**config.mk**
```make
export PLATFORM = ihp-sg13g2
export DESIGN_NAME = if_delay_slot_sequencer
export DESIGN_NICKNAME = d
export VERILOG_FILES = /design/src/rtl/if_delay_slot_sequencer_pkg.sv /design/src/rtl/if_delay_slot_sequencer_sat_counter32.sv /design/src/rtl/if_delay_slot_sequencer.sv
export SDC_FILE = /design/constraint.sdc
export NUM_CORES = 1
export LEC_CHECK = 0
export ABC_CLOCK_PERIOD_IN_PS = 1610
export BUFFER_PORTS_ARGS = -buffer_cell sg13g2_buf_4
export CORE_AREA = 20 20 152 208
export CTS_CLUSTER_DIAMETER = 150
export DETAILED_ROUTE_END_ITERATION = 8
export DIE_AREA = 0 0 172 228
export PLACE_DENSITY = 0.74
export SLEW_MARGIN = 20
export SYNTH_ARGS = -nofsm -noshare
export SYNTH_HDL_FRONTEND = slang
export SYNTH_SLANG_ARGS = --single-unit
```
**constraint.sdc**
```tcl
create_clock -name clk -period 1.61 [get_ports clk]
set_input_delay 0 -clock clk [delete_from_list [all_inputs] [get_ports clk]]
set_output_delay 0 -clock clk [all_outputs]
set_load 0.1 [all_outputs]
```
**src/rtl/if_delay_slot_sequencer_pkg.sv**
```systemverilog
`default_nettype none
// ============================================================================
// Module      : if_delay_slot_sequencer_pkg
// Description : Shared definitions for the IF-stage fetch-PC sequencer:
//               word range, reset PC, fetch-group size, FSM state encodings
//               and the next-group address helper.
// Revision    : 1.0 - initial release
// ============================================================================
package if_delay_slot_sequencer_pkg;

  // Architectural word range
  localparam int SINGLE_WORD_MSB = 31;
  localparam int SINGLE_WORD_LSB = 0;
  typedef logic [SINGLE_WORD_MSB:SINGLE_WORD_LSB] word_t;

  // Boot vector and fetch-group size defaults
  localparam word_t       RESET_PC_DEFAULT    = 32'hBFC0_0000;
  localparam int unsigned GROUP_BYTES_DEFAULT = 16;

  // Sequencer states
  typedef enum logic [0:0] {
    DSS_IDLE = 1'b0,
    DSS_WAIT = 1'b1
  } dss_state_t;

  // Address of the next fetch group; the carry out of bit 31 is dropped
  function automatic word_t nextGroupPc(input word_t pc, input int unsigned offBits);
    word_t w_grp;
    w_grp = (pc >> offBits) + 32'd1;
    return w_grp << offBits;
  endfunction

endpackage
`default_nettype wire

```
**src/rtl/if_delay_slot_sequencer_sat_counter32.sv**
```systemverilog
`default_nettype none
// ============================================================================
// Module      : sat_counter32
// Description : 32-bit saturating event counter. Counts inc_i pulses and
//               sticks at all-ones.
// Revision    : 1.0 - initial release
// ============================================================================
module sat_counter32 #(
  parameter logic [31:0] INIT_VALUE = 32'h0000_0000
) (
  input  logic        clk,
  input  logic        resetn,
  input  logic        inc_i,
  output logic [31:0] count_o
);

  logic [31:0] r_count;

  // Increment on request unless already saturated
  always_ff @(posedge clk) begin
    if (!resetn) begin
      r_count <= INIT_VALUE;
    end else if (inc_i && (r_count != 32'hFFFF_FFFF)) begin
      r_count <= r_count + 32'd1;
    end
  end

  assign count_o = r_count;

endmodule
`default_nettype wire

```
**src/rtl/if_delay_slot_sequencer.sv**
```systemverilog
`default_nettype none
// ============================================================================
// Module      : if_delay_slot_sequencer
// Description : IF-stage fetch-PC sequencer. Owns the fetch PC and turns the
//               per-group branch prediction into a legal MIPS fetch order,
//               inserting a delay-slot-only fetch when a taken branch's delay
//               slot lies beyond the current group. Backend flush overrides.
// Revision    : 1.0 - initial release
// ============================================================================
module if_delay_slot_sequencer
  import if_delay_slot_sequencer_pkg::*;
#(
  parameter logic [31:0] RESET_PC       = RESET_PC_DEFAULT,
  parameter int unsigned GROUP_BYTES    = GROUP_BYTES_DEFAULT,
  parameter logic [31:0] SPLIT_CNT_INIT = 32'h0000_0000
) (
  input  logic        clk,
  input  logic        resetn,
  input  logic        fetch_ready_i,
  input  logic        pred_taken_i,
  input  logic [31:0] pred_target_i,
  input  logic        pred_need_ds_i,
  input  logic        pred_ds_getted_i,
  input  logic [31:0] ds_addr_i,
  input  logic        flush_i,
  input  logic [31:0] flush_pc_i,
  output logic [31:0] pc_o,
  output logic        pc_valid_o,
  output logic        ds_only_o,
  output logic [31:0] ds_split_cnt_o
);

  localparam int unsigned c_GROUP_OFF_BITS = $clog2(GROUP_BYTES);

  dss_state_t  r_state;
  dss_state_t  w_stateNext;
  logic [31:0] r_pc;
  logic [31:0] w_pcNext;
  logic [31:0] r_targetQ;
  logic [31:0] w_targetNext;
  logic        r_valid;
  logic        r_dsOnly;
  logic        w_accept;
  logic        w_splitInc;
  logic [31:0] w_seqPc;

  assign w_accept = r_valid && fetch_ready_i;
  assign w_seqPc  = nextGroupPc(r_pc, c_GROUP_OFF_BITS);

  // State, PC and pending-target registers
  always_ff @(posedge clk) begin
    if (!resetn) begin
      r_state   <= DSS_IDLE;
      r_pc      <= RESET_PC;
      r_targetQ <= 32'h0000_0000;
      r_valid   <= 1'b0;
      r_dsOnly  <= 1'b0;
    end else begin
      r_state   <= w_stateNext;
      r_pc      <= w_pcNext;
      r_targetQ <= w_targetNext;
      r_valid   <= 1'b1;
      r_dsOnly  <= (w_stateNext == DSS_WAIT);
    end
  end

  // Next-state and next-PC selection: flush beats accept beats hold
  always_comb begin
    w_stateNext  = r_state;
    w_pcNext     = r_pc;
    w_targetNext = r_targetQ;
    w_splitInc   = 1'b0;
    if (flush_i) begin
      w_stateNext  = DSS_IDLE;
      w_pcNext     = flush_pc_i;
      w_targetNext = 32'h0000_0000;
    end else if (w_accept) begin
      case (r_state)
        DSS_IDLE: begin
          if (!pred_taken_i) begin
            w_pcNext = w_seqPc;
          end else if (!pred_need_ds_i || pred_ds_getted_i) begin
            w_pcNext = pred_target_i;
          end else begin
            // Delay slot is outside this group: fetch it alone first
            w_pcNext     = ds_addr_i;
            w_targetNext = pred_target_i;
            w_stateNext  = DSS_WAIT;
            w_splitInc   = 1'b1;
          end
        end
        DSS_WAIT: begin
          // A delay slot never redirects; prediction inputs are ignored
          w_pcNext    = r_targetQ;
          w_stateNext = DSS_IDLE;
        end
        default: begin
          w_stateNext = DSS_IDLE;
        end
      endcase
    end
  end

  sat_counter32 #(
    .INIT_VALUE (SPLIT_CNT_INIT)
  ) uSplitCnt (
    .clk     (clk),
    .resetn  (resetn),
    .inc_i   (w_splitInc),
    .count_o (ds_split_cnt_o)
  );

  assign pc_o       = r_pc;
  assign pc_valid_o = r_valid;
  assign ds_only_o  = r_dsOnly;

endmodule
`default_nettype wire

```
# --- Word level (Yosys, flattened, before mapping) ---
# Cells that the tools add are included.
totals:
  ff_bits: 98
  inputBits: 103
  out_inout_bits: 66
op_classes:
  addsub: 2
  n_eq_ne: 1
  mux: 12
  n_bitwise: 3
  n_reduce_logical: 7
ops:
  columns: ["operator", "n"]
  rows:
  - ["$mux 32", 4]
  - ["$pmux 32 s2", 1]
  - ["$add 32x1->32 const B", 1]
  - ["$ne 32x32->1 const B", 1]
  - ["$add 28x1->28 const B", 1]
  - ["$mux 1", 6]
  - ["$reduce_and 4->1", 1]
  - ["$not 1->1", 3]
  - ["$logic_and 1x1->1", 2]
  - ["$pmux 1 s2", 1]
  - ["$reduce_bool 2->1", 1]
  - ["$reduce_or 2->1", 1]
  - ["$logic_not 1->1", 1]
  - ["$logic_or 1x1->1", 1]

# --- Logic depth before layout (Yosys ltp) ---
# Gate-level depths: netlist of run 1.
depth:
  word_depth: 8
  depth_mapped: 9
  depth_no_buf: 5

# --- By module ---
# A second synthesis of run 1 with hierarchy kept.
unflattened:
  hier_cells: 764
  area_unflattened_um2: 11268.7
by_module_without_submodules:
  columns: ["mod", "instances", "cells_each", "area_each_um2"]
  rows:
  - ["if_delay_slot_sequencer", 1, 577, 8164.2]
  - ["sat_counter32", 1, 187, 3104.4]

# --- Worst setup path after synthesis of run 1 ---
# Ideal clock, no wire load.
synth_path:
  path_kind: "register to register"
  from: "register uSplitCnt.r_count[6] (netlist: uSplitCnt.count_o[6])"
  to: "register uSplitCnt.r_count[28] (netlist: uSplitCnt.count_o[28])"
  setup_ns: 0.122
  arrival_ns: 1.599
  t_required_ns: 1.488
  setup_slack_ns: -0.111
  stages_incl_launch_ff: 7
  cell_sequence: "dfrbpq_1 -> nand4_1 -> buf_8 -> or4_1 -> nor4_2 -> nor2b_2 -> mux2_1"
synth_between:
  elab_chain_cells: 2
  elab_cells_between_ends: 3
synth_rtl:
  columns: ["item", "line_no", "source"]
  rows:
  - ["start: declaration", "if_delay_slot_sequencer_sat_counter32.sv:17", "logic [31:0] r_count;"]
  - ["start signal: assignment", "if_delay_slot_sequencer_sat_counter32.sv:24", "r_count <= r_count + 32'd1;"]
  - ["parallel branches: the longest is 2 deep, another holds $add 32x1->32", null, null]
# Several ways; the timed one is not identified.
# A chain may end at the register's enable or synchronous reset.

# --- Worst setup path after layout of run 1 ---
layout_path:
  from: "register uSplitCnt.r_count[19] (netlist: uSplitCnt.count_o[19])"
  to: "register uSplitCnt.r_count[25] (netlist: uSplitCnt.count_o[25])"
# The elaborated chain is that of the path after synthesis.

==> flow_metrics.tcl, run 1 <==
set metrics [dict create \
    hp-class "in2reg" \
    insertion_delay_ps 300 \
    p_leak_nw 579 \
    die_h_um 228 \
    cts_setup_buffers 0 \
    grt_pass1_vias 7049 \
    antenna-diode-count 0 \
    dr.first_iter.drc_count 464 \
    maxSlewHeadroom_pct 84.0 \
    stdcell_area_um2 17100 \
    cts_hold_buf 60 \
    finalSetupViolCount 0 \
    synth_cell_type_count 36 \
    taps 0 \
    dpl.hpwl_um 24900 \
    worstSetupStartpointType "register" \
    die_area_um2 39200 \
    routedWlPerCell_um 26.2 \
    cts_tree "built" \
    r2r_start "uSplitCnt.count_o[19]$_SDFFE_PN0P_" \
    path_max_fanout 7 \
    crit_path_start "uSplitCnt.count_o[19]$_SDFFE_PN0P_" \
    syn_avg_cell_area_um2 14.6 \
    cts-resized-gates 0 \
    grt_pass1_wl_um 48300 \
    dr_total_vias 7019 \
    viasPerCell 5.83 \
    ys_ff_latch 98 \
    fin_hold_ws_ps 18.1 \
    syn_area_um2 12000 \
    ir_drop_mv 22.5 \
    rows 49 \
    rsz0062_at_grt "no" \
    violations "fanout limit" \
    max_cap_violations 0 \
    route.metal4.wl_um 1310 \
    clk_pin_slew_worst_paths_ps 30 \
    wl_metal3_um 13400 \
    dpl_worst_slack_ps 53.6 \
    layout-drive-gt1-share_pct 18.6 \
    clkSinkCount 98 \
    post_dp_cell_area_um2 15300 \
    placed_cells 1112 \
    place_congestion 0.559 \
    io_buffer_count 168 \
    path_class "reg2reg" \
    route.detailed.drc 0 \
    core-area_um2 24400 \
    cp.required_ps 1780 \
    max_freq_mhz 686 \
    clockRootBuffer "buf_8" \
    cts_buffers 17 \
    endpoint_kind "register" \
    routed_wl_um 31600 \
    min_path_cells 3 \
    status "complete, but fails checks" \
    synthFlopType "dfrbpq_1" \
    nNetsFinal 1294 \
    netlist_instances 819 \
    htree_levels 4 \
    ys_seq_area_share_pct 40.0 \
    final_cells 1204 \
    arrival_ps 1630 \
    cts_buffer_depth 2 \
    yosysWarnings 1 \
    final_util_pct 70.2 \
    power.density_nw_per_um2 389 \
    grt_use_total_pct 10.9 \
    grt_max_degree 17 \
    first_pass_iters 5 \
    hold_viol 0 \
    overflow 0 \
    worst_r2r_path_depth 6 \
    skew_ps 5.30 \
    areaGrowthSynthToFinish_pct 42.5 \
    die_w_um 172 \
    hp-start "pred_taken_i" \
    ant_nets 0 \
    drv_fanout 1 \
    start_util_pct 49.2 \
    min_period_ps 1460 \
    layout_setup_ws_ps 153 \
    drt-metal2-wl_um 16800 \
    worst_pin_slew_ps 402 \
    io_pins 169 \
    grt_antenna_before_repair 0 \
    finalCritPeriodShare_pct 90.5 \
    maxSlewViolCount 0 \
]
-- synth_stat cells, types with 7 or more instances --
master    number  area share [%]
a21oi_1       76             5.7
nand3_1       39             3.0
and2_1        25             1.9
dfrbpq_1      98              40
nor2b_1       14             1.1
buf_2         13            0.98
o21ai_1       53             4.0
nand4_1       28             2.5
buf_1         53             3.2
and3_1         7            0.74
a21o_1        23             2.4
a221oi_1      23             2.8
buf_8          7             1.4
a22oi_1       11             1.0
or3_1         14             1.5
nand2_1      116             7.0
and4_1        12             1.5
nor3_1        34             2.6
nand2b_1       7            0.53
nor2_1        49             3.0
mux2_1        43             6.5
xnor2_1        9             1.1
inv_1         22             1.0
nor4_1        12             1.1
-- path summary, 6_finish.rpt --
check	end	slack [ps]
max	uSplitCnt.count_o[25]$_SDFFE_PN0P_	150
min	pc_o[26]$_SDFFE_PN1P_	20
min reg2reg	r_targetQ[21]$_SDFFE_PP0P_	300
max reg2reg	uSplitCnt.count_o[25]$_SDFFE_PN0P_	150
-- registers in the layout, summed over array words and instances, names as in the netlist --
name and cells:
ds_only_o 1, r_targetQ 32, pc_valid_o 1, uSplitCnt.count_o 32
pc_o 32
-- cell families (layout without fill, tap and decap cells) --
group / after synthesis / after routing / synth area share, %
multiplexers: 43 / 43 / 6.51
buffers and inverters: 100 / 388 / 7.17
AND/OR/NAND/NOR: 377 / 377 / 28.6
flip-flops: 98 / 98 / 40.0
AO/OA/AOI/OAI: 186 / 186 / 16.0
XOR/XNOR: 14 / 14 / 1.69
other: 1 / 98 / 0.0605
-- cells in the final DEF, fill, tap and decap left out, drive strengths merged, types with 9 or more instances in the layout --
cell,n
a21o,23
inv,36
or3,14
nor4,15
dfrbpq,98
dlygate4sd3,60
nand4,28
nand2,117
a21oi,76
nor2,49
mux2,43
a22oi,11
a221oi,23
nand3,39
and2,25
nor3,35
o21ai,53
nor2b,15
tiehi,98
xnor2,9
buf,292
and4,14
-- layer usage --
| layer | vias to the layer above | share of wire (%) | track usage (%) |
|---|---|---|---|
| Metal1 | 3647 | - | - |
| Metal3 | 203 | 42 | 16.2 |
| Metal2 | 3166 | 53 | 28.3 |
| Metal5 | - | 0.082 | 0 |
| Metal4 | 3 | 4.2 | 0.253 |
-- through the flow --
stage                     power [mW]  setup TNS (ps)
final                           6.65               0
after global routing            6.85               0
after CTS                       6.68               0
after detailed placement        4.28               0
after global placement          4.28               0
after floorplan                 3.95           -28.6
-- worst max-delay path: stages, from the launching register on --
cell and delay (ps):
dfrbpq_1 210, nand4_1 260, nor4_1 260, nand4_1 230
buf_2 160, or3_1 140, a21oi_1 70
-- area by class of cell --
cell class	count	area [um2]
repair buffers	334	4270
clock buffers	18	757
clock inverters	14	76.2
fillers	1184	7270
multi-input cells	620	6320
tie cells	98	711
inverters	22	120
flip-flops and latches	98	4840
-- where the power goes --
group	internal, mW	switching [mW]	total, mW
Clock	1.52	0.767	2.29
Sequential	3.36	0.0570	3.41
Combinational	0.409	0.535	0.944
Total	5.29	1.36	6.65
No activity file was read; power rests on OpenSTA's default activity.
==> inputs of run 2 (changes only) <==
Settings changed: MAX_ROUTING_LAYER set to Metal4.
==> flow_metrics.tcl, run 2 (synthesis gave the netlist of run 1 again) <==
set metrics [dict create \
    power.density_nw_per_um2 389 \
    worstSetupEndpoint "pc_o[26]$_SDFFE_PN1P_" \
    layout_common_cells "169 x buf_4, 116 x nand2_1, 98 x tiehi" \
    dr.first_iter.drc_count 461 \
    route.detailed.drc 0 \
    rsz0062_at_grt "no" \
    path_max_fanout 8 \
    nNetsFinal 1294 \
    io_buffer_count 168 \
    grt_pass1_wl_um 48300 \
    taps 0 \
    grt_max_degree 17 \
    rows 49 \
    r2r_start "pc_o[13]$_SDFFE_PN0P_" \
    cts_buffer_depth 2 \
    post_dp_cell_area_um2 15300 \
    hold_viol 0 \
    cts_tree "built" \
    max_cap_violations 0 \
    layout-drive-gt1-share_pct 18.6 \
    finalCritPeriodShare_pct 89.8 \
    fin_hold_ws_ps 24.1 \
    crit_buf_inv 1 \
    min_period_ps 1450 \
    drt-metal2-wl_um 16900 \
    hp-class "in2reg" \
    r2r_slack_ps 160 \
    drv_fanout 1 \
    clockRootBuffer "buf_8" \
    viasPerCell 5.82 \
    path_class "reg2reg" \
    arrival_ps 1620 \
    insertion_delay_ps 300 \
    cts_buffers 17 \
    grt_use_total_pct 15.0 \
    finalSetupViolCount 0 \
    htree_levels 4 \
    antenna-diode-count 0 \
    layout_commonest_cell "buf_4" \
    areaGrowthSynthToFinish_pct 42.5 \
    dr_total_vias 7013 \
    core-area_um2 24400 \
    cp_top_family "simple AND/OR/NAND/NOR gates" \
    die_area_um2 39200 \
    ir_drop_mv 22.5 \
    start_util_pct 49.2 \
    clk_pin_slew_worst_paths_ps 30 \
    grt_pass1_vias 7101 \
    clkSinkCount 98 \
    cp.required_ps 1780 \
    skew_ps 6.35 \
    p_leak_nw 579 \
    place_congestion 0.699 \
    overflow 0 \
    max_freq_mhz 691 \
    nFillCells 1184 \
    routed_wl_um 31600 \
    ant_nets 0 \
    worstSetupStartpointType "register" \
    violations "fanout limit" \
    slowest_stage "nand4_1" \
    routedWlPerCell_um 26.2 \
    worst_r2r_path_depth 6 \
    status "complete, but fails checks" \
    stdcell_area_um2 17100 \
    maxSlewHeadroom_pct 82.2 \
    worstPathCellList "nand4_1 > nor3_2 > buf_8 > nand4_1 > or4_1 > nand4_1" \
    die_w_um 172 \
    maxSlewViolCount 0 \
    cpPeakStageDelay_ps 260 \
    endpoint_kind "register" \
    crit_path_start "pc_o[13]$_SDFFE_PN0P_" \
    worst_pin_slew_ps 447 \
    r2r-end "pc_o[26]$_SDFFE_PN1P_" \
    dpl.hpwl_um 24900 \
    cts-resized-gates 0 \
    critPathMostFrequentCell "nand4_1" \
    wl_metal3_um 13600 \
    placed_cells 1112 \
    io_pins 169 \
    cp.depth 6 \
    first_pass_iters 4 \
    topRoutingLayerUsed "Metal4" \
    route.metal4.wl_um 1190 \
    final_cells 1204 \
    die_h_um 228 \
    grt_antenna_before_repair 0 \
]
==> run 2: cell counts in the layout (fill, tap and decap cells not counted) <==
Identical to the previous run, type by type.
==> run 2: metrics by stage <==
step | utilization (%) | TNS (ps) | power, mW | worst slack [ps]
floorplan | - | -28.6 | 3.95 | -28.6
global placement | 62.7 | 0 | 4.28 | 131
detailed placement | 62.7 | 0 | 4.28 | 53.6
CTS | 70.2 | 0 | 6.68 | 140
global route | 70.2 | 0 | 6.85 | 29.3
finish | 70.2 | 0 | 6.65 | 164
==> run 2: worst min path at each step <==
stage                                  from                          to  slack, ps  cells past startpoint
after floorplan                      resetn          pc_valid_o$_DFF_P_         30                      0
after global placement    pred_target_i[23]  r_targetQ[23]$_SDFFE_PP0P_        170                      3
after detailed placement  pred_target_i[24]  r_targetQ[24]$_SDFFE_PP0P_        180                      3
after CTS                    flush_pc_i[29]       pc_o[29]$_SDFFE_PN1P_         10                      4
after global routing         flush_pc_i[29]       pc_o[29]$_SDFFE_PN1P_         20                      4
final                          pred_taken_i       pc_o[26]$_SDFFE_PN1P_         20                      3
==> run 2: power breakdown <==
| part | internal [mW] | switching (mW) | total, mW |
|---|---|---|---|
| clock | 1.52 | 0.768 | 2.29 |
| combinational | 0.409 | 0.535 | 0.944 |
| sequential | 3.36 | 0.0570 | 3.41 |
==> run 2: cell type report <==
type / count / area, um2 / share of cell area [%]
clock inverters: 14 / 76.2 / 0.446
clock buffers: 18 / 757 / 4.43
repair buffers: 334 / 4270 / 25.0
multi-input cells: 620 / 6320 / 37.0
inverters: 22 / 120 / 0.701
flip-flops and latches: 98 / 4840 / 28.3
tie cells: 98 / 711 / 4.16
==> run 2: worst reg2reg max path, stage by stage, from the launching register on <==
cell and delay [ps]:
dfrbpq_1 250, nand4_1 260, nor3_2 240, buf_8 150, nand4_1 160, or4_1 200, nand4_1 50
==> run 2: what timing repair did <==
action                    in CTS  in global routing
setup buffers                  0                  0
hold endpoints to repair      56                  0
hold buffers                  60                  0
==> run 2: metal layers <==
metal / vias to the layer above / track usage (%)
Metal5: - / -
Metal4: 0 / 0.253
Metal3: 195 / 16.1
Metal2: 3175 / 28.4
Metal1: 3643 / -
==> inputs of run 3 (changes only) <==
Settings changed: CORE_AREA 20 20 152 208 to 20 20 145 198, DIE_AREA 0 0 172 228 to 0 0 165 218, GPL_TIMING_DRIVEN set to 0, PLACE_DENSITY 0.74 to 0.82.
==> flow_metrics.tcl, run 3 (synthesis gave the netlist of run 1 again) <==
set metrics [dict create \
    min_path_cells 5 \
    status "complete, but fails checks" \
    worst_pin_slew_ps 399 \
    hold_viol 0 \
    grt_pass1_wl_um 56700 \
    setup_tns_ps 0 \
    routed_wl_um 39000 \
    route.metal4.wl_um 5350 \
    grt_pass1_vias 7502 \
    min_period_ps 1560 \
    viasPerCell 6.39 \
    dpl.hpwl_um 29700 \
    worst_r2r_path_depth 9 \
    path_class "reg2reg" \
    nNetsFinal 1332 \
    cts_tree "built" \
    dr_total_vias 7940 \
    skew_ps 4.09 \
    grt_antenna_before_repair 0 \
    clockRootBuffer "buf_8" \
    hp-class "in2reg" \
    endpoint_kind "register" \
    routedWlPerCell_um 31.4 \
    ir_drop_mv 15.9 \
    path_max_fanout 8 \
    clkSinkCount 98 \
    io_pins 169 \
    worstSetupStartpointType "register" \
    layout-drive-gt1-share_pct 21.3 \
    p_leak_nw 394 \
    drt-metal2-wl_um 18100 \
    die_area_um2 36000 \
    finalSetupViolCount 0 \
    ant_nets 0 \
    htree_levels 4 \
    nFillCells 910 \
    max_cap_violations 0 \
    cp.required_ps 1780 \
    layout_common_cells "182 x buf_4, 115 x nand2_1, 103 x buf_1" \
    areaGrowthSynthToFinish_pct 46.8 \
    wl_metal3_um 15500 \
    stdcell_area_um2 17600 \
    cts_buffer_depth 2 \
    rows 46 \
    topRoutingLayerUsed "Metal4" \
    io_buffer_count 168 \
    die_w_um 165 \
    total_power_mw 6.74 \
    start_util_pct 55.3 \
    maxSlewViolCount 0 \
    violations "fanout limit" \
    finalCritPeriodShare_pct 96.9 \
    taps 0 \
    first_pass_iters 5 \
    drv_fanout 1 \
    arrival_ps 1730 \
    max_freq_mhz 641 \
    post_dp_cell_area_um2 15600 \
    route.detailed.drc 0 \
    dr.first_iter.drc_count 633 \
    overflow 0 \
    grt_max_degree 17 \
    cts_buffers 17 \
    fin_hold_ws_ps 24.9 \
    die_h_um 218 \
    maxSlewHeadroom_pct 84.1 \
    clk_pin_slew_worst_paths_ps 30 \
    layout_commonest_cell "buf_4" \
    place_congestion 0.713 \
    antenna-diode-count 0 \
    insertion_delay_ps 300 \
    grt_use_total_pct 20.0 \
    core-area_um2 21700 \
    power.density_nw_per_um2 383 \
]
[run 3: critical path: stages (launching register included)]
cell      delay (ps)
dfrbpq_1         190
buf_8             90
nor2b_2           70
buf_4            110
buf_1            170
buf_1            190
buf_1            230
a221oi_1         170
o21ai_1          120
nand3b_1          90
[run 3: report_power, final]
part | switching (mW) | internal [mW] | total [mW]
registers | 0.0514 | 3.36 | 3.41
clock network | 0.790 | 1.52 | 2.31
logic | 0.591 | 0.432 | 1.02
total | 1.43 | 5.31 | 6.74
[run 3: area by class of cell]
| cell class | instances | area (um2) | share of cell area, % |
|---|---|---|---|
| multi-input combinational | 620 | 6390 | 36.3 |
| sequential | 98 | 4840 | 27.5 |
| timing repair buffer | 295 | 3980 | 22.6 |
| clock buffer | 18 | 757 | 4.30 |
| buffer | 77 | 742 | 4.21 |
| tie | 98 | 711 | 4.04 |
| inverter | 22 | 120 | 0.680 |
| clock inverter | 14 | 76.2 | 0.433 |
[run 3: repair_timing]
action,CTS,global route
gates resized for setup,12,16
hold buffers,60,0
endpoints found under the hold margin,61,0
endpoints found under the setup margin,34,36
setup buffers,1,13
cloned,0,0
pin swaps,2,11
[run 3: through the flow]
step                std cells  setup slack [ps]  util, %
CTS                      1230              3.09     80.3
detailed placement       1137              -322     71.7
finish                   1242              50.6     81.1
global placement         1084              16.3     69.9
global route             1242             -10.9     81.1
floorplan                 916             -28.6        -
[run 3: per-layer routing]
metal	up-vias	global-route usage [%]
Metal5	-	-
Metal4	0	2.91
Metal3	616	19.9
Metal2	3600	37.1
Metal1	3724	-
[run 3: final timing paths]
check | to | slack [ps] | from
setup / recovery | pc_o[29]$_SDFFE_PN1P_ | 50 | ds_only_o$_SDFFE_PP0P_
hold / removal | pc_o[9]$_SDFFE_PN0P_ | 20 | ds_addr_i[9]
setup reg to reg | pc_o[29]$_SDFFE_PN1P_ | 50 | ds_only_o$_SDFFE_PP0P_
hold reg to reg | r_targetQ[21]$_SDFFE_PP0P_ | 300 | r_targetQ[21]$_SDFFE_PP0P_
